File: src/rtl/qu_common_pkg.sv
// rtl/qu_common_pkg.sv - shared reservation-station types and issue FSM encoding
package qu_common;

    localparam int RES_ST_DEPTH = 16;
    localparam int RES_ST_AW    = $clog2(RES_ST_DEPTH);

    typedef logic [RES_ST_AW-1:0] res_st_addr_t;

    typedef struct packed {
        logic [7:0]  opcode;
        logic [5:0]  prd;
        logic [31:0] imm;
    } res_st_cell_t;

    typedef enum logic [1:0] {
        IDLE  = 2'd0,
        READ  = 2'd1,
        ISSUE = 2'd2
    } issue_state_t;

    // Depth is a power of two, so the natural address overflow is the wrap.
    function automatic res_st_addr_t next_addr(input res_st_addr_t a);
        return a + res_st_addr_t'(1);
    endfunction

endpackage

File: src/rtl/qu_rr_picker.sv
// rtl/qu_rr_picker.sv - combinational round-robin find-first over a request vector
module qu_rr_picker
    import qu_common::*;
#(
    parameter int DEPTH = RES_ST_DEPTH
) (
    input  logic [DEPTH-1:0] i_req,
    input  res_st_addr_t     i_rr_ptr,
    output res_st_addr_t     o_pick,
    output logic             o_pick_valid
);

    res_st_addr_t w_idx;

    // Walk offsets high to low so the smallest offset from the pointer wins.
    always_comb begin
        o_pick       = '0;
        o_pick_valid = 1'b0;
        w_idx        = '0;
        for (int k = DEPTH - 1; k >= 0; k--) begin
            w_idx = i_rr_ptr + res_st_addr_t'(k);
            if (i_req[w_idx]) begin
                o_pick       = w_idx;
                o_pick_valid = 1'b1;
            end
        end
    end

endmodule

File: src/rtl/qu_issue_unit.sv
// rtl/qu_issue_unit.sv - reservation-station select/read/issue stage with flush
module qu_issue_unit
    import qu_common::*;
#(
    parameter int CNT_WIDTH = 32
) (
    input  logic                    clk,
    input  logic                    rst_n,
    input  logic [RES_ST_DEPTH-1:0] rs_busy_in,
    input  logic [RES_ST_DEPTH-1:0] rs_ready_in,
    output res_st_addr_t            rs_rd_addr_out,
    input  res_st_cell_t            rs_rd_data_in,
    output logic                    rs_free_en_out,
    output res_st_addr_t            rs_free_addr_out,
    output logic                    eu_valid_out,
    input  logic                    eu_ready_in,
    output res_st_cell_t            eu_uop_out,
    output res_st_addr_t            eu_tag_out,
    input  logic                    issue_stall_in,
    input  logic                    flush_in,
    output logic                    busy_out,
    output logic [CNT_WIDTH-1:0]    issued_cnt_out
);

    issue_state_t r_state;
    issue_state_t w_next_state;
    res_st_addr_t r_tag;
    res_st_addr_t r_rr_ptr;

    logic [RES_ST_DEPTH-1:0] w_cand;
    res_st_addr_t            w_pick;
    logic                    w_pick_valid;
    logic                    w_start;
    logic                    w_read_ok;
    logic                    w_accept;

    assign w_cand    = rs_busy_in & rs_ready_in;
    assign w_start   = w_pick_valid & ~issue_stall_in & ~flush_in;
    assign w_read_ok = ~flush_in & rs_busy_in[r_tag];
    assign w_accept  = eu_ready_in & ~flush_in;
    assign busy_out  = (r_state != IDLE);

    qu_rr_picker #(
        .DEPTH        (RES_ST_DEPTH)
    ) u_picker (
        .i_req        (w_cand),
        .i_rr_ptr     (r_rr_ptr),
        .o_pick       (w_pick),
        .o_pick_valid (w_pick_valid)
    );

    always_ff @(posedge clk or negedge rst_n) begin
        if (!rst_n) begin
            r_state <= IDLE;
        end else begin
            r_state <= w_next_state;
        end
    end

    always_comb begin
        w_next_state = r_state;
        case (r_state)
            IDLE:    if (w_start) w_next_state = READ;
            READ:    w_next_state = w_read_ok ? ISSUE : IDLE;
            ISSUE:   if (flush_in || eu_ready_in) w_next_state = IDLE;
            default: w_next_state = IDLE;
        endcase
    end

    // Entry loss in READ (busy dropped) abandons the issue without a free.
    always_ff @(posedge clk or negedge rst_n) begin
        if (!rst_n) begin
            r_tag            <= '0;
            r_rr_ptr         <= '0;
            rs_rd_addr_out   <= '0;
            rs_free_en_out   <= 1'b0;
            rs_free_addr_out <= '0;
            eu_valid_out     <= 1'b0;
            eu_uop_out       <= '0;
            eu_tag_out       <= '0;
            issued_cnt_out   <= '0;
        end else begin
            rs_free_en_out <= 1'b0;
            case (r_state)
                IDLE: begin
                    if (w_start) begin
                        rs_rd_addr_out <= w_pick;
                        r_tag          <= w_pick;
                    end
                end
                READ: begin
                    if (w_read_ok) begin
                        eu_uop_out   <= rs_rd_data_in;
                        eu_tag_out   <= r_tag;
                        eu_valid_out <= 1'b1;
                    end
                end
                ISSUE: begin
                    if (flush_in) begin
                        eu_valid_out <= 1'b0;
                    end else if (w_accept) begin
                        rs_free_en_out   <= 1'b1;
                        rs_free_addr_out <= r_tag;
                        issued_cnt_out   <= issued_cnt_out + 1'b1;
                        r_rr_ptr         <= next_addr(r_tag);
                        eu_valid_out     <= 1'b0;
                    end
                end
                default: ;
            endcase
        end
    end

endmodule

File: config.mk
export PLATFORM = asap7
export DESIGN_NAME = qu_issue_unit
export DESIGN_NICKNAME = d
export VERILOG_FILES = /design/src/rtl/qu_common_pkg.sv /design/src/rtl/qu_rr_picker.sv /design/src/rtl/qu_issue_unit.sv
export SDC_FILE = /design/constraint.sdc
export NUM_CORES = 1
export LEC_CHECK = 0
export BUFFER_PORTS_ARGS = -buffer_cell BUFx2_ASAP7_75t_R
export CAP_MARGIN = 20
export CORE_UTILIZATION = 38
export CORNER = BC
export DETAILED_ROUTE_END_ITERATION = 8
export MAX_ROUTING_LAYER = M5
export SLEW_MARGIN = 30
export SYNTH_ARGS = -nofsm -noshare
export SYNTH_HDL_FRONTEND = slang
export SYNTH_SLANG_ARGS = --single-unit
File: constraint.sdc
# times in ps, capacitances in fF
create_clock -name clk -period 670 [get_ports clk]
set_input_delay 100.5 -clock clk [delete_from_list [all_inputs] [get_ports clk]]
set_output_delay 100.5 -clock clk [all_outputs]
set_load 0.5 [all_outputs]
File: asap7_excerpts/config.mk
# Excerpt of asap7/config.mk
# The design's config.mk overrides what is set with ?=.
export DONT_USE_CELLS          = *x1p*_ASAP7* *xp*_ASAP7*
export DONT_USE_CELLS          += SDF* ICG*
export IO_PLACER_H             ?= M4
export IO_PLACER_V             ?= M5
export PLACE_DENSITY ?= 0.60
export MIN_ROUTING_LAYER       ?= M2
export MIN_CLK_ROUTING_LAYER   ?= M4
export MAX_ROUTING_LAYER       ?= M7
File: asap7_excerpts/tech.lef
# Excerpt of asap7/lef/asap7_tech_1x_201209.lef
LAYER M2
  TYPE ROUTING ;
  DIRECTION HORIZONTAL ;
  WIDTH 0.018 ;
  PITCH 0.045 0.036 ;
END M2
LAYER M3
  TYPE ROUTING ;
  DIRECTION VERTICAL ;
  PITCH 0.036 ;
  WIDTH 0.018 ;
END M3
LAYER M4
  TYPE ROUTING ;
  DIRECTION HORIZONTAL ;
  PITCH 0.048 ;
  WIDTH 0.024 ;
END M4
LAYER M5
  TYPE ROUTING ;
  DIRECTION VERTICAL ;
  PITCH 0.048 ;
  WIDTH 0.024 ;
END M5
LAYER M6
  TYPE ROUTING ;
  DIRECTION HORIZONTAL ;
  PITCH 0.064 ;
  WIDTH 0.032 ;
END M6
LAYER M7
  TYPE ROUTING ;
  DIRECTION VERTICAL ;
  PITCH 0.064 ;
  WIDTH 0.032 ;
  TYPE ROUTING ;
  DIRECTION VERTICAL ;
END M7
# Excerpt of asap7/lef/asap7sc7p5t_28_R_1x_220121a.lef
SITE asap7sc7p5t
  CLASS CORE ;
  SIZE 0.054 BY 0.270 ;
END asap7sc7p5t
File: asap7_excerpts/setRC.tcl
# Excerpt of asap7/setRC.tcl
# kohm/um and fF/um, for estimates until the routed wires are extracted.
set_layer_rc -layer M2 -resistance 4.62311E-02 -capacitance 1.84542E-01
set_layer_rc -layer M3 -resistance 3.63251E-02 -capacitance 1.53955E-01
set_layer_rc -layer M4 -resistance 2.03083E-02 -capacitance 1.89434E-01
set_layer_rc -layer M5 -resistance 1.93005E-02 -capacitance 1.71593E-01
set_layer_rc -layer M6 -resistance 1.18619E-02 -capacitance 1.76146E-01
set_layer_rc -layer M7 -resistance 1.25311E-02 -capacitance 1.47030E-01
set_wire_rc -signal -resistance 3.23151E-02 -capacitance 1.73323E-01
set_wire_rc -clock -resistance 5.13971E-02 -capacitance 1.44549E-01
File: asap7_excerpts/cells.lib
/* An excerpt, not the whole library; the values are those that the flow read. Cells: for some kinds
   of gate, the type with the most total area after synthesis of run 1. Some cells of the worst
   setup path after synthesis of run 1 are included. Delay tables are given for some arcs of that
   path, cut to the rows and columns near its slews and loads. Of an arc's conditions, only those
   that set its delay on the path are kept. Units and nominal conditions, the same in each file, are
   given once. Other cells, attributes and tables are omitted. */
/* asap7/lib/NLDM/asap7sc7p5t_INVBUF_RVT_FF_nldm_220122.lib.gz */
library (asap7sc7p5t_INVBUF_RVT_FF_nldm_211120) {
  delay_model : table_lookup;
  capacitive_load_unit (1,ff);
  leakage_power_unit : "1pW";
  time_unit : "1ps";
  voltage_unit : "1V";
  nom_temperature : 0;
  nom_voltage : 0.77;
  operating_conditions (PVT_0P77V_0C) {
    process : 1;
    temperature : 0;
    voltage : 0.77;
  }
  lu_table_template (delay_template_7x7_x1) {
    variable_1 : input_net_transition;
    variable_2 : total_output_net_capacitance;
  }
  cell (INVx1_ASAP7_75t_R) {
    area : 0.04374;
    pin (Y) {
      direction : output;
      function : "!A";
      timing () {
        related_pin : "A";
        timing_sense : negative_unate;
        timing_type : combinational;
        cell_fall (delay_template_7x7_x1) {
          index_1 ("5, 10, 20");
          index_2 ("0.72, 1.44");
          values ( \
            "4.69356, 6.37879", \
            "5.91043, 7.93671", \
            "7.4414, 10.1602" \
          );
        }
      }
    }
    pin (A) {
      direction : input;
      capacitance : 0.683716;
    }
  }
}
/* asap7/lib/NLDM/asap7sc7p5t_OA_RVT_FF_nldm_211120.lib.gz */
library (asap7sc7p5t_OA_RVT_FF_nldm_211120) {
  cell (OA21x2_ASAP7_75t_R) {
    area : 0.10206;
    leakage_power () {
      value : 118.393;
    }
    pin (Y) {
      direction : output;
      function : "(A1 * B) + (A2 * B)";
    }
    pin (A1) {
      direction : input;
      capacitance : 0.618357;
    }
    pin (A2) {
      direction : input;
      capacitance : 0.64849;
    }
    pin (B) {
      direction : input;
      capacitance : 0.636321;
    }
  }
}
/* asap7/lib/NLDM/asap7sc7p5t_SIMPLE_RVT_FF_nldm_211120.lib.gz */
library (asap7sc7p5t_SIMPLE_RVT_FF_nldm_250407) {
  lu_table_template (delay_template_7x7) {
    variable_1 : input_net_transition;
    variable_2 : total_output_net_capacitance;
  }
  cell (NAND2x1_ASAP7_75t_R) {
    area : 0.08748;
    cell_leakage_power : 73.0228;
    leakage_power () {
      value : 73.0228;
    }
    pin (Y) {
      direction : output;
      function : "(!A) + (!B)";
    }
    pin (A) {
      direction : input;
      capacitance : 1.07898;
    }
    pin (B) {
      direction : input;
      capacitance : 1.08055;
    }
  }
  cell (NOR2x1_ASAP7_75t_R) {
    area : 0.08748;
    pin (Y) {
      direction : output;
      function : "(!A * !B)";
      timing () {
        related_pin : "B";
        timing_sense : negative_unate;
        timing_type : combinational;
        cell_rise (delay_template_7x7) {
          index_1 ("5, 10");
          index_2 ("1.44, 2.88, 5.76");
          values ( \
            "7.93538, 11.7201, 19.1487", \
            "9.4301, 13.2457, 20.7021" \
          );
        }
      }
    }
    pin (A) {
      direction : input;
      capacitance : 1.08944;
    }
    pin (B) {
      direction : input;
      capacitance : 1.10419;
    }
  }
  cell (OR3x2_ASAP7_75t_R) {
    area : 0.10206;
    pin (Y) {
      direction : output;
      function : "(A) + (B) + (C)";
      timing () {
        related_pin : "C";
        timing_sense : positive_unate;
        timing_type : combinational;
        cell_fall (delay_template_7x7) {
          index_1 ("10, 20, 40, 80");
          index_2 ("2.88, 5.76");
          values ( \
            "28.2422, 32.9567", \
            "29.9376, 34.6591", \
            "32.9546, 37.7433", \
            "37.6557, 42.5685" \
          );
        }
      }
    }
    pin (A) {
      direction : input;
      capacitance : 0.654571;
    }
    pin (B) {
      direction : input;
      capacitance : 0.613134;
    }
    pin (C) {
      direction : input;
      capacitance : 0.643408;
    }
  }
  cell (OR4x2_ASAP7_75t_R) {
    area : 0.11664;
    pin (Y) {
      direction : output;
      function : "(A) + (B) + (C) + (D)";
      timing () {
        related_pin : "C";
        timing_sense : positive_unate;
        timing_type : combinational;
        cell_fall (delay_template_7x7) {
          index_1 ("20, 40, 80");
          index_2 ("1.44, 2.88");
          values ( \
            "33.772, 37.0467", \
            "37.1491, 40.4303", \
            "42.4906, 45.891" \
          );
        }
      }
      timing () {
        related_pin : "D";
        timing_sense : positive_unate;
        timing_type : combinational;
        cell_fall (delay_template_7x7) {
          index_1 ("5, 10, 20, 40");
          index_2 ("1.44, 2.88, 5.76");
          values ( \
            "31.6042, 34.883, 40.1276", \
            "32.4115, 35.6892, 40.9294", \
            "33.878, 37.1541, 42.398", \
            "36.5125, 39.7872, 45.0362" \
          );
        }
      }
    }
    pin (A) {
      direction : input;
      capacitance : 0.656953;
    }
    pin (B) {
      direction : input;
      capacitance : 0.61397;
    }
    pin (C) {
      direction : input;
      capacitance : 0.611683;
    }
    pin (D) {
      direction : input;
      capacitance : 0.629715;
    }
  }
  cell (OR5x1_ASAP7_75t_R) {
    area : 0.11664;
    pin (Y) {
      direction : output;
      function : "(A) + (B) + (C) + (D) + (E)";
      timing () {
        related_pin : "E";
        timing_sense : positive_unate;
        timing_type : combinational;
        cell_fall (delay_template_7x7) {
          index_1 ("5, 10, 20, 40");
          index_2 ("1.44, 2.88, 5.76");
          values ( \
            "34.6834, 39.835, 48.3359", \
            "35.5111, 40.6736, 49.1681", \
            "36.968, 42.1233, 50.6051", \
            "39.3605, 44.5211, 53.0345" \
          );
        }
      }
    }
    pin (A) {
      direction : input;
      capacitance : 0.56734;
    }
    pin (B) {
      direction : input;
      capacitance : 0.522478;
    }
    pin (C) {
      direction : input;
      capacitance : 0.520474;
    }
    pin (D) {
      direction : input;
      capacitance : 0.52088;
    }
    pin (E) {
      direction : input;
      capacitance : 0.561649;
    }
  }
  cell (XNOR2x1_ASAP7_75t_R) {
    area : 0.17496;
    pin (Y) {
      direction : output;
      function : "(A * B) + (!A * !B)";
      timing () {
        related_pin : "B";
        timing_sense : positive_unate;
        timing_type : combinational;
        when : "A";
        cell_rise (delay_template_7x7) {
          index_1 ("5, 10, 20");
          index_2 ("0.72, 1.44");
          values ( \
            "14.3222, 15.7682", \
            "15.2475, 16.6891", \
            "16.9695, 18.4264" \
          );
        }
      }
    }
    pin (A) {
      direction : input;
      capacitance : 1.68122;
    }
    pin (B) {
      direction : input;
      capacitance : 1.69924;
    }
  }
  cell (XNOR2x2_ASAP7_75t_R) {
    area : 0.16038;
    cell_leakage_power : 154.365;
    leakage_power () {
      value : 154.365;
    }
    pin (Y) {
      direction : output;
      function : "(A * B) + (!A * !B)";
    }
    pin (A) {
      direction : input;
      capacitance : 1.08224;
    }
    pin (B) {
      direction : input;
      capacitance : 1.01434;
    }
  }
}
/* asap7/lib/NLDM/asap7sc7p5t_SEQ_RVT_FF_nldm_220123.lib */
library (asap7sc7p5t_SEQ_RVT_FF_nldm_220123) {
  cell (DFFASRHQNx1_ASAP7_75t_R) {
    area : 0.37908;
    leakage_power () {
      value : 190.671;
    }
    pin (QN) {
      direction : output;
      function : "IQN";
    }
    pin (CLK) {
      direction : input;
      capacitance : 0.503152;
    }
    pin (D) {
      direction : input;
      capacitance : 0.623429;
    }
    pin (RESETN) {
      direction : input;
      capacitance : 0.802909;
    }
    pin (SETN) {
      direction : input;
      capacitance : 1.16446;
    }
    ff (IQN,IQNN) {
      clear : "!SETN";
      clocked_on : "CLK";
      next_state : "!D";
      preset : "!RESETN";
    }
  }
}
# == Yosys cells after proc, flatten, opt, wreduce, memory -nomap -nowiden ==
# Cells that the tools add are included.
# totals
regBits,98
inputBits,83
output_inout_bits,93
# op_classes
add_sub_neg,17
n_lt_le_gt_ge,17
n_eq_ne,6
mux,77
bitwise_logic,7
n_reduce_logical,9
# op_table
op,n
"less-than comparator 4 x 5 -> 1 bit, second input constant",17
binary-select mux 1 bit (select 4 bit),17
2-to-1 mux 4 bit,16
2-to-1 mux 1 bit,39
"adder 32 x 1 -> 32 bit, second input constant",1
"adder 4 bit, second input constant",8
"adder 4 x 3 -> 4 bit, second input constant",4
AND 16 bit,1
"adder 4 x 1 -> 4 bit, second input constant",2
"adder 4 x 2 -> 4 bit, second input constant",2
2-to-1 mux 2 bit,3
"!= test 2 bit, second input constant",3
case mux 2 bit (3 select lines),1
AND reduction 2 bit,3
AND reduction 3 bit,2
AND 1 bit,4
nonzero test 2 bit,2
"!= test 3 bit, second input constant",1
"equality test 2 x 1 -> 1 bit, second input constant",1
"equality test 2 bit, second input constant",1
logical NOT 2 bit,1
NOT 1 bit,2
case mux 1 bit (2 select lines),1
logical OR 1 bit,1

# == Logic depth before layout (Yosys ltp) ==
# Gate-level depths: netlist of run 1.
# logic_depth
depth_word,23
mapped_depth,16
ltp_nobuf,12

# == By module ==
# A second synthesis of run 1 with hierarchy kept.
# hier_totals
cells_unflattened,843
hier_area_um2,110.429
# by_module_without_submodules
mod,n_inst,cells_each,area_per_inst_um2,seq_area_each_um2
qu_issue_unit,1,496,74.577,37.150
qu_rr_picker,1,347,35.852,0.000

# == Least setup slack after synthesis of run 1 ==
# OpenSTA, ideal clock, no wires.
# synth_timing
kind,in2reg
start,input port eu_ready_in
end,register issued_cnt_out[31]
arrival_time_ps,440.7
setup_slack_ps,214.0
cell_stages,12
path_buffers,0
path_cell_list,INVx1 -> OR4x2 -> OR5x1 -> OR3x2 -> OR4x2 -> OR3x2 -> OR3x2 -> OR5x1 -> OR4x2 -> OR2x2 -> NOR2x1 -> XNOR2x1
# synth_between
elab_chain_len,2
# synth_lines
item,line,text
from (decl),qu_issue_unit.sv:16,"input logic eu_ready_in,"
AND 1 bit,qu_issue_unit.sv:40,assign w_accept = eu_ready_in & ~flush_in;
AND reduction 3 bit (no source line),n/a,
to (signal assigned),qu_issue_unit.sv:104,issued_cnt_out <= issued_cnt_out + 1'b1;
to (decl),qu_issue_unit.sv:22,output logic [CNT_WIDTH-1:0] issued_cnt_out
# No other way between the ends.
# A chain may end at the register's enable or synchronous reset.

# == Worst setup path after layout of run 1 ==
# layout_timing
start,register r_rr_ptr[0]
end,register r_tag[1]
# layout_between
elab_chain_len,22
# layout_lines
item,line,text
from (decl),qu_issue_unit.sv:28,res_st_addr_t r_rr_ptr;
from (signal assigned),qu_issue_unit.sv:105,r_rr_ptr <= next_addr(r_tag);
adder 4 bit,qu_rr_picker.sv:21,w_idx = i_rr_ptr + res_st_addr_t'(k);
binary-select mux 1 bit (select 4 bit),qu_rr_picker.sv:22,if (i_req[w_idx]) begin
2-to-1 mux 1 bit (not written as such),qu_rr_picker.sv:22,
2-to-1 mux 1 bit (16 in a row),qu_rr_picker.sv:22,
AND 1 bit (2 in a row),qu_issue_unit.sv:38,assign w_start = w_pick_valid & ~issue_stall_in & ~flush_in;
AND reduction 2 bit (no source line),n/a,
to (signal assigned),qu_issue_unit.sv:88,r_tag <= w_pick;
to (decl),qu_issue_unit.sv:27,res_st_addr_t r_tag;
# Several ways; a longest one is shown, not always the timed one. The select of a mux whose other input is x is not followed.

# == Use of the excerpt's cells after synthesis of run 1 ==
# synth_cells_by_type
cell,n,area_um2
DFFASRHQNx1,98,37.150
OA21x2,82,8.369
NAND2x1,88,7.698
XNOR2x2,37,5.934
INVx1,118,5.161
NOR2x1,18,1.575
OR5x1,4,0.467
OR4x2,3,0.350
OR3x2,3,0.306
XNOR2x1,1,0.175
types not in the excerpt (26),328,33.140
all cells,780,100.325

# == Worst setup path after synthesis of run 1, arc by arc ==
# OpenSTA, ideal clock, no wires.
# synth_path_start
kind,in2reg
input_arrival_ps,100.5
# synth_arcs
cell,arc,edge_in_out,input_transition_ps,output_load_fF,arc_delay_ps,t_out_ps
INVx1,A -> Y,rise -> fall,0.0,0.63,3.3,103.8
OR4x2,D -> Y,fall -> fall,3.7,4.88,38.3,142.1
OR5x1,E -> Y,fall -> fall,21.2,3.19,43.2,185.3
OR3x2,C -> Y,fall -> fall,24.2,3.82,32.1,217.4
OR4x2,D -> Y,fall -> fall,16.4,3.25,37.3,254.7
OR3x2,B -> Y,fall -> fall,17.0,5.01,33.0,287.7
OR3x2,C -> Y,fall -> fall,19.2,3.20,30.3,318.0
OR5x1,E -> Y,fall -> fall,14.8,3.34,42.7,360.8
OR4x2,C -> Y,fall -> fall,25.0,1.49,34.7,395.5
OR2x2,B -> Y,fall -> fall,12.2,2.02,19.4,414.9
NOR2x1,B -> Y,fall -> rise,9.6,1.68,9.9,424.8
XNOR2x1,B -> Y,rise -> rise,15.0,0.62,15.9,440.7
# synth_path_end
arrival_time_ps,440.7
required_time_ps,654.7
setup_slack_ps,214.0

==> metrics.yaml, run 1 <==
worst_setup_path:
  cp-endpoint: "r_tag[1]"
  worstPathArrival_ps: 486
  critPathKind: "reg -> reg"
  start_kind: "flip-flop"
  reg2reg_from: "r_rr_ptr[0]"
  reg2reg_to: "r_tag[1]"
  worstSetupEndpointType: "flip-flop"
  path_max_fanout: 35
  reg2reg_depth: 12
  timing.critical_path.from: "r_rr_ptr[0]"
  r2r_slack_ps: 230
  cp.required_ps: 716
die:
  initial_utilization: 0.389
  core-area_sq_um: 258
  die_w_um: 18.2
  fp.dieH_um: 18.2
  pin_count: 176
  dieArea_sq_um: 333
  rows: 59
place:
  dp_hpwl_um: 1850
  place_congestion: 0.635
  pre_cts_ws_ps: 182
  portBuffers: 175
synthesis:
  yosysSeqAreaShare: 0.370
  synthCells: 780
  syn_area_sq_um: 100
  ys_types: 36
  ys_seq_elements: 98
  yosys_warnings: 1
  postSynthAreaPerCell_sq_um: 0.129
power:
  irDropWorstVdd_uv: 4390
  combPwrFrac: 0.711
  swShare: 0.436
  power.leakage_nw: 65.9
  switchingPower_uw: 780
  p_per_area_nw_per_um2: 14800
  p_clk_frac: 0.075
  internal_power_mw: 1.01
  p_seq_frac: 0.214
clock_tree:
  cts-hold-fix-buffers: 0
  cts_tree: "done"
  htreeDepth: 3
  cts_buffers: 9
  ctsResizeCount: 0
  clkLatencyLatePin_ps: 51
  root_buffer: "BUFx4"
  cts_setup_buffers: 0
  cts_sinks: 98
  clockBufferDepth: 2
  path_clk_slew_ps: 23
detailed_routing:
  drcViolationCount: 0
  wl_um: 2380
  dr.pass1.iters: 4
  wl_per_cell_um: 2.06
  detail-route-antenna-nets: 0
  num_vias: 7827
  vias_per_cell: 6.79
  drt_iter0_drc: 163
sta:
  fin_crit_ps: 440
  worst_slew_pin_slew_ps: 289
  fin_skew_ps: 5.12
  tns_ps: 0
  hold_viol_final: 0
  relSlewSlack: 0.0959
  slew_viol_final: 0
  max_freq_mhz: 2270
  fin_crit_sh: 0.656
  rsz0062_at_grt: "no"
  setup_viol: 0
  setup_ws_ps: 230
layout:
  fillCellCount: 1416
  seqCellArea_sq_um: 37.1
  final_layout_size_suffix_gt1_frac: 0.409
  multi_input_area_sq_um: 55.1
  n_antenna_cell: 0
  nets: 1113
  area_growth_pct: 20.3
worst_hold_path:
  hold_depth: 1
  hold_path_class: "reg -> reg"
grt:
  track_usage: 0.109
  grt_pass1_wl_um: 3690
  grt_overflow: 0
  grt_max_degree: 103
  grt_pass1_vias: 6978
status:
  status: "complete, no violations"
run:
  cap_violations: 0
cell families after synthesis:
| family | after synthesis | share of synthesized area |
|---|---|---|
| AND/OR/NAND/NOR | 258 | 0.235 |
| AO/OA/AOI/OAI | 226 | 0.251 |
| other | 1 | 0.000436 |
| buffers and inverters | 157 | 0.0798 |
| flip-flops | 98 | 0.370 |
| XOR/XNOR | 40 | 0.0641 |
Yosys cell counts, drive strengths merged:
cell type | count | area (sq um)
AND2 | 58 | 5.07
AND3 | 26 | 2.27
AND4 | 5 | 0.510
AO21 | 49 | 4.29
AO211 | 1 | 0.233
AO221 | 17 | 2.48
AO32 | 9 | 1.05
AOI21 | 23 | 2.68
AOI211 | 7 | 1.22
AOI22 | 2 | 0.292
AOI221 | 2 | 0.408
BUF | 38 | 2.78
DFFASRHQN | 98 | 37.1
INV | 119 | 5.22
NAND2 | 88 | 7.70
NAND3 | 4 | 0.642
NOR2 | 18 | 1.57
NOR3 | 1 | 0.160
OA21 | 82 | 8.37
OA211 | 14 | 1.63
OA22 | 2 | 0.292
OAI21 | 15 | 1.75
OAI22 | 3 | 0.437
OR2 | 18 | 1.57
OR3 | 27 | 2.62
OR4 | 9 | 0.962
OR5 | 4 | 0.467
TIEHI | 1 | 0.0437
XNOR2 | 38 | 6.11
XOR2 | 2 | 0.321
area by class of cell:
class	instances	share of cell area
clock buffer	10	0.00906
clock inverter	6	0.00894
inverter	119	0.0433
multi-input combinational	524	0.457
sequential	98	0.308
tap	118	0.0285
tie	98	0.0355
timing repair buffer	180	0.110
worst max-delay path, cell delays in order, from the launching register on:
cell and delay [ps]:
DFFASRHQNx1 42, BUFx3 37, INVx1 72, AO21x1 40, OR2x2 19, OA21x2 13
AO32x1 32, OR2x2 29, OR4x1 27, OR5x1 27, OA21x2 30, OA211x2 34
AO221x1 20
worst min-delay path by stage:
stage,from,endpoint,slack [ps]
floorplan,eu_valid_out,eu_valid_out,37
global placement,eu_valid_out,eu_valid_out,38
detailed placement,eu_valid_out,eu_valid_out,39
CTS,eu_valid_out,eu_valid_out,39
global route,eu_valid_out,eu_valid_out,40
finish,eu_valid_out,eu_valid_out,39
state kept, by name, summed over array words and instances (netlist names):
signal / count
eu_uop_out: 46
issued_cnt_out: 32
eu_tag_out: 4
r_rr_ptr: 4
r_tag: 4
rs_free_addr_out: 4
r_state: 2
eu_valid_out: 1
rs_free_en_out: 1
metal layers:
metal | track usage | up-vias | wire (um)
M7 | - | - | 0
M6 | - | 0 | 0
M5 | 0.0190 | 0 | 65
M4 | 0.0235 | 76 | 208
M3 | 0.152 | 463 | 1070
M2 | 0.218 | 4294 | 1040
M1 | - | 2994 | -
placed cells by master (no fill, tap or decap), drive strengths merged:
master / n
AND2: 58
AND3: 26
AND4: 5
AO21: 49
AO211: 1
AO221: 17
AO32: 9
AOI21: 23
AOI211: 7
AOI22: 2
AOI221: 2
BUF: 190
CKINVDC: 2
DFFASRHQN: 98
INV: 123
NAND2: 88
NAND3: 4
NOR2: 18
NOR3: 1
OA21: 82
OA211: 14
OA22: 2
OAI21: 15
OAI22: 3
OR2: 18
OR3: 27
OR4: 9
OR5: 4
TIEHI: 98
XNOR2: 38
XOR2: 2
power by group through the flow:
| stage | logic [mW] | clock network (mW) | registers [mW] |
|---|---|---|---|
| after floorplan | 1.10 | 0 | 0.371 |
| after global placement | 1.27 | 0 | 0.389 |
| after detailed placement | 1.27 | 0 | 0.390 |
| after CTS | 1.27 | 0.136 | 0.383 |
| after global routing | 1.33 | 0.142 | 0.389 |
| final | 1.27 | 0.134 | 0.383 |
per-stage QoR:
stage | cell area, sq um | util | hold WS, ps | power (mW) | cells
3_5_place_dp | 118 | 0.459 | 39.0 | 1.66 | 1137
4_1_cts | 121 | 0.468 | 39.1 | 1.79 | 1153
3_3_place_gp | 118 | 0.459 | 38.2 | 1.66 | 1137
2_1_floorplan | 105 | - | 37.1 | 1.47 | 877
6_report | 121 | 0.468 | 39.1 | 1.79 | 1153
5_1_grt | 121 | 0.468 | 39.6 | 1.86 | 1153
Note: power is estimated with default switching activity, not from simulation.
==> run 2: changes to the inputs <==
==> constraint.sdc (replaced) <==
# times in ps, capacitances in fF
create_clock -name clk -period 352 [get_ports clk]
set_input_delay 52.8 -clock clk [delete_from_list [all_inputs] [get_ports clk]]
set_output_delay 52.8 -clock clk [all_outputs]
set_load 0.5 [all_outputs]
==> metrics.yaml, run 2 (same netlist as run 1, synthesis figures left out) <==
worst_setup_path:
  cp.required_ps: 390  # -326 ps
  max_stage_delay_ps: 48  # -24 ps
  reg2reg_depth: 12  # unchanged
  r2r_slack_ps: -15  # -245 ps
  crit_chain: "INVx2, OR4x2, OR5x1, OR3x2, OR4x2, OR3x2, OR3x2, OR5x1, OR4x2, OR2x2, NOR2x1, XNOR2x1"
  critPathTopFamily: "simple AND/OR/NAND/NOR gates"
  timing.critical_path.from: "r_state[0]"
  cp.depth: 12  # unchanged
  worstPathArrival_ps: 405  # -81 ps
  path_max_fanout: 6  # -83%
  critPathKind: "reg -> reg"
  worst-path-buf-inv: 1  # -1
  reg2reg_from: "r_state[0]"
  start_kind: "flip-flop"
  critical-path-slowest-cell: "DFFASRHQNx1"
  cp-endpoint: "issued_cnt_out[31]"
  reg2reg_to: "issued_cnt_out[31]"
  worstSetupEndpointType: "flip-flop"
clock_tree:
  clkLatencyLatePin_ps: 52  # about the same
  cts_buffers: 9  # unchanged
  cts_sinks: 98  # unchanged
  htreeDepth: 3  # unchanged
  root_buffer: "BUFx4"
  clockBufferDepth: 2  # unchanged
  path_clk_slew_ps: 25  # +2 ps
  cts_tree: "done"
  cts-hold-fix-buffers: 0  # unchanged
sta:
  max_freq_mhz: 2720  # +20%
  worst_slew_pin_slew_ps: 106  # -183 ps
  relSlewSlack: 0.667  # +0.571
  fin_skew_ps: 5.76  # +0.637 ps
  rsz0062_at_grt: "yes"
  fin_crit_sh: 1.04  # +0.387
  fin_crit_ps: 367  # -72.6 ps
  setup_ws_ps: -15.1  # -245 ps
  setup_viol: 3  # +3
  hold_viol_final: 0  # unchanged
  slew_viol_final: 0  # unchanged
layout:
  final_layout_size_suffix_gt1_frac: 0.445  # +0.0364
  area_growth_pct: 27.4
  mostFrequentLayoutCell: "BUFx2"
  regMostFlops: "eu_uop_out"
  top_regs: "eu_uop_out: 46 flops, issued_cnt_out: 32 flops"
  layout_common_cells: "176 x BUFx2, 118 x INVx1, 98 x DFFASRHQNx1, 98 x TIEHIx1, 88 x NAND2x1"
  n_antenna_cell: 0  # unchanged
  nets: 1179  # +5.9%
  finalCoreUtilization: 0.495  # +0.0277
  post_layout_nonfiller_instances: 1219  # +5.7%
  fillCellCount: 1438  # +1.6%
  largest_reg_flops: 46  # unchanged
die:
  die_w_um: 18.2  # unchanged
  initial_utilization: 0.389  # unchanged
  dieArea_sq_um: 333  # unchanged
  core-area_sq_um: 258  # unchanged
  pin_count: 176  # unchanged
  rows: 59  # unchanged
  fp.dieH_um: 18.2  # unchanged
power:
  irDropWorstVdd_uv: 8770  # +100%
  p_per_area_nw_per_um2: 28400  # +91%
  power.leakage_nw: 74.1  # +12%
detailed_routing:
  drcViolationCount: 0  # unchanged
  num_vias: 8025  # +2.5%
  drt_iter0_drc: 136  # -17%
  vias_per_cell: 6.58  # -3.0%
  wl_um: 2450  # +2.9%
  dr.pass1.iters: 4  # unchanged
  wl_per_cell_um: 2.01  # -2.7%
  detail-route-antenna-nets: 0  # unchanged
place:
  placed_cells_incl_taps: 1188  # +4.5%
  dp_hpwl_um: 2000  # +7.9%
  place_congestion: 0.650  # +2.4%
  portBuffers: 175  # unchanged
grt:
  grt_pass1_vias: 7106  # +1.8%
  grt_max_degree: 36  # -65%
  grt_overflow: 0  # unchanged
  track_usage: 0.112  # +0.00312
  grt_pass1_wl_um: 3780  # +2.5%
status:
  status: "finished, violations left"
  violations: "setup timing"
run:
  cap_violations: 0  # unchanged
worst_hold_path:
  hold_path_class: "in -> reg"
## run 2: cell types whose count changed in the layout (fill, tap and decap cells not counted), moves of 2 or more
cell	before	now
BUFx6f	1	16
BUFx3	4	53
INVx5	4	2
CKINVDCx6p67	1	3
## run 2: layer usage
layer / vias up / global-route usage / wire (um)
M1: 3127 / - / -
M3: 404 / 0.161 / 1120
M4: 71 / 0.0197 / 210
M6: 0 / - / 0
M2: 4423 / 0.223 / 1060
M7: - / - / 0
M5: 0 / 0.0194 / 62
## run 2: worst reg2reg max path, stage by stage (launching register included)
cell         delay (ps)
DFFASRHQNx1          48
INVx2                 7
OR4x2                34
OR5x1                32
OR3x2                26
OR4x2                33
OR3x2                32
OR3x2                28
OR5x1                35
OR4x2                35
OR2x2                19
NOR2x1               10
XNOR2x1              16
## run 2: worst min path at each step
stage / depth (start not counted) / startpoint / slack (ps) / end
final: 2 / rs_rd_data_in[3] / 14 / eu_uop_out[3]
after CTS: 2 / rs_rd_data_in[3] / 12 / eu_uop_out[3]
after global placement: 1 / eu_valid_out / 38 / eu_valid_out
after detailed placement: 1 / eu_valid_out / 39 / eu_valid_out
after global routing: 2 / rs_rd_data_in[11] / 10 / eu_uop_out[11]
after floorplan: 0 / rst_n / 36 / eu_tag_out[0]
## run 2: metrics by stage
step	instance area, sq um	worst slack (ps)	setup TNS, ps	hold WS (ps)	total power [mW]
final	128	-15.1	-24.8	13.9	3.63
after global routing	128	-21.8	-49.3	9.98	3.77
after CTS	127	-16.9	-30.6	11.9	3.60
after detailed placement	124	-40.6	-163	38.5	3.34
after global placement	124	-39.8	-158	38.2	3.34
after floorplan	105	-45.0	-171	35.9	2.80
## run 2: layout make-up
class / count / area [sq um] / share of cell area
well taps: 118 / 3.44 / 0.0269
repair buffers: 246 / 19.9 / 0.156
clock buffers: 9 / 0.919 / 0.00719
clock inverters: 7 / 1.65 / 0.0129
inverters: 119 / 5.22 / 0.0408
flip-flops and latches: 98 / 37.1 / 0.291
multi-input cells: 524 / 55.2 / 0.432
tie cells: 98 / 4.29 / 0.0335
## run 2: power breakdown
part / internal [mW] / switching, mW
Clock: 0.0819 / 0.168
Sequential: 0.597 / 0.116
Combinational: 1.41 / 1.26
Total: 2.09 / 1.54
## run 2: timing repair
item / in CTS / in global routing
pin swaps: 2 / 3
resized for setup: 0 / 4
setup buffers: 5 / 9
cloned: 0 / 1
setup endpoints to repair: 5 / 10
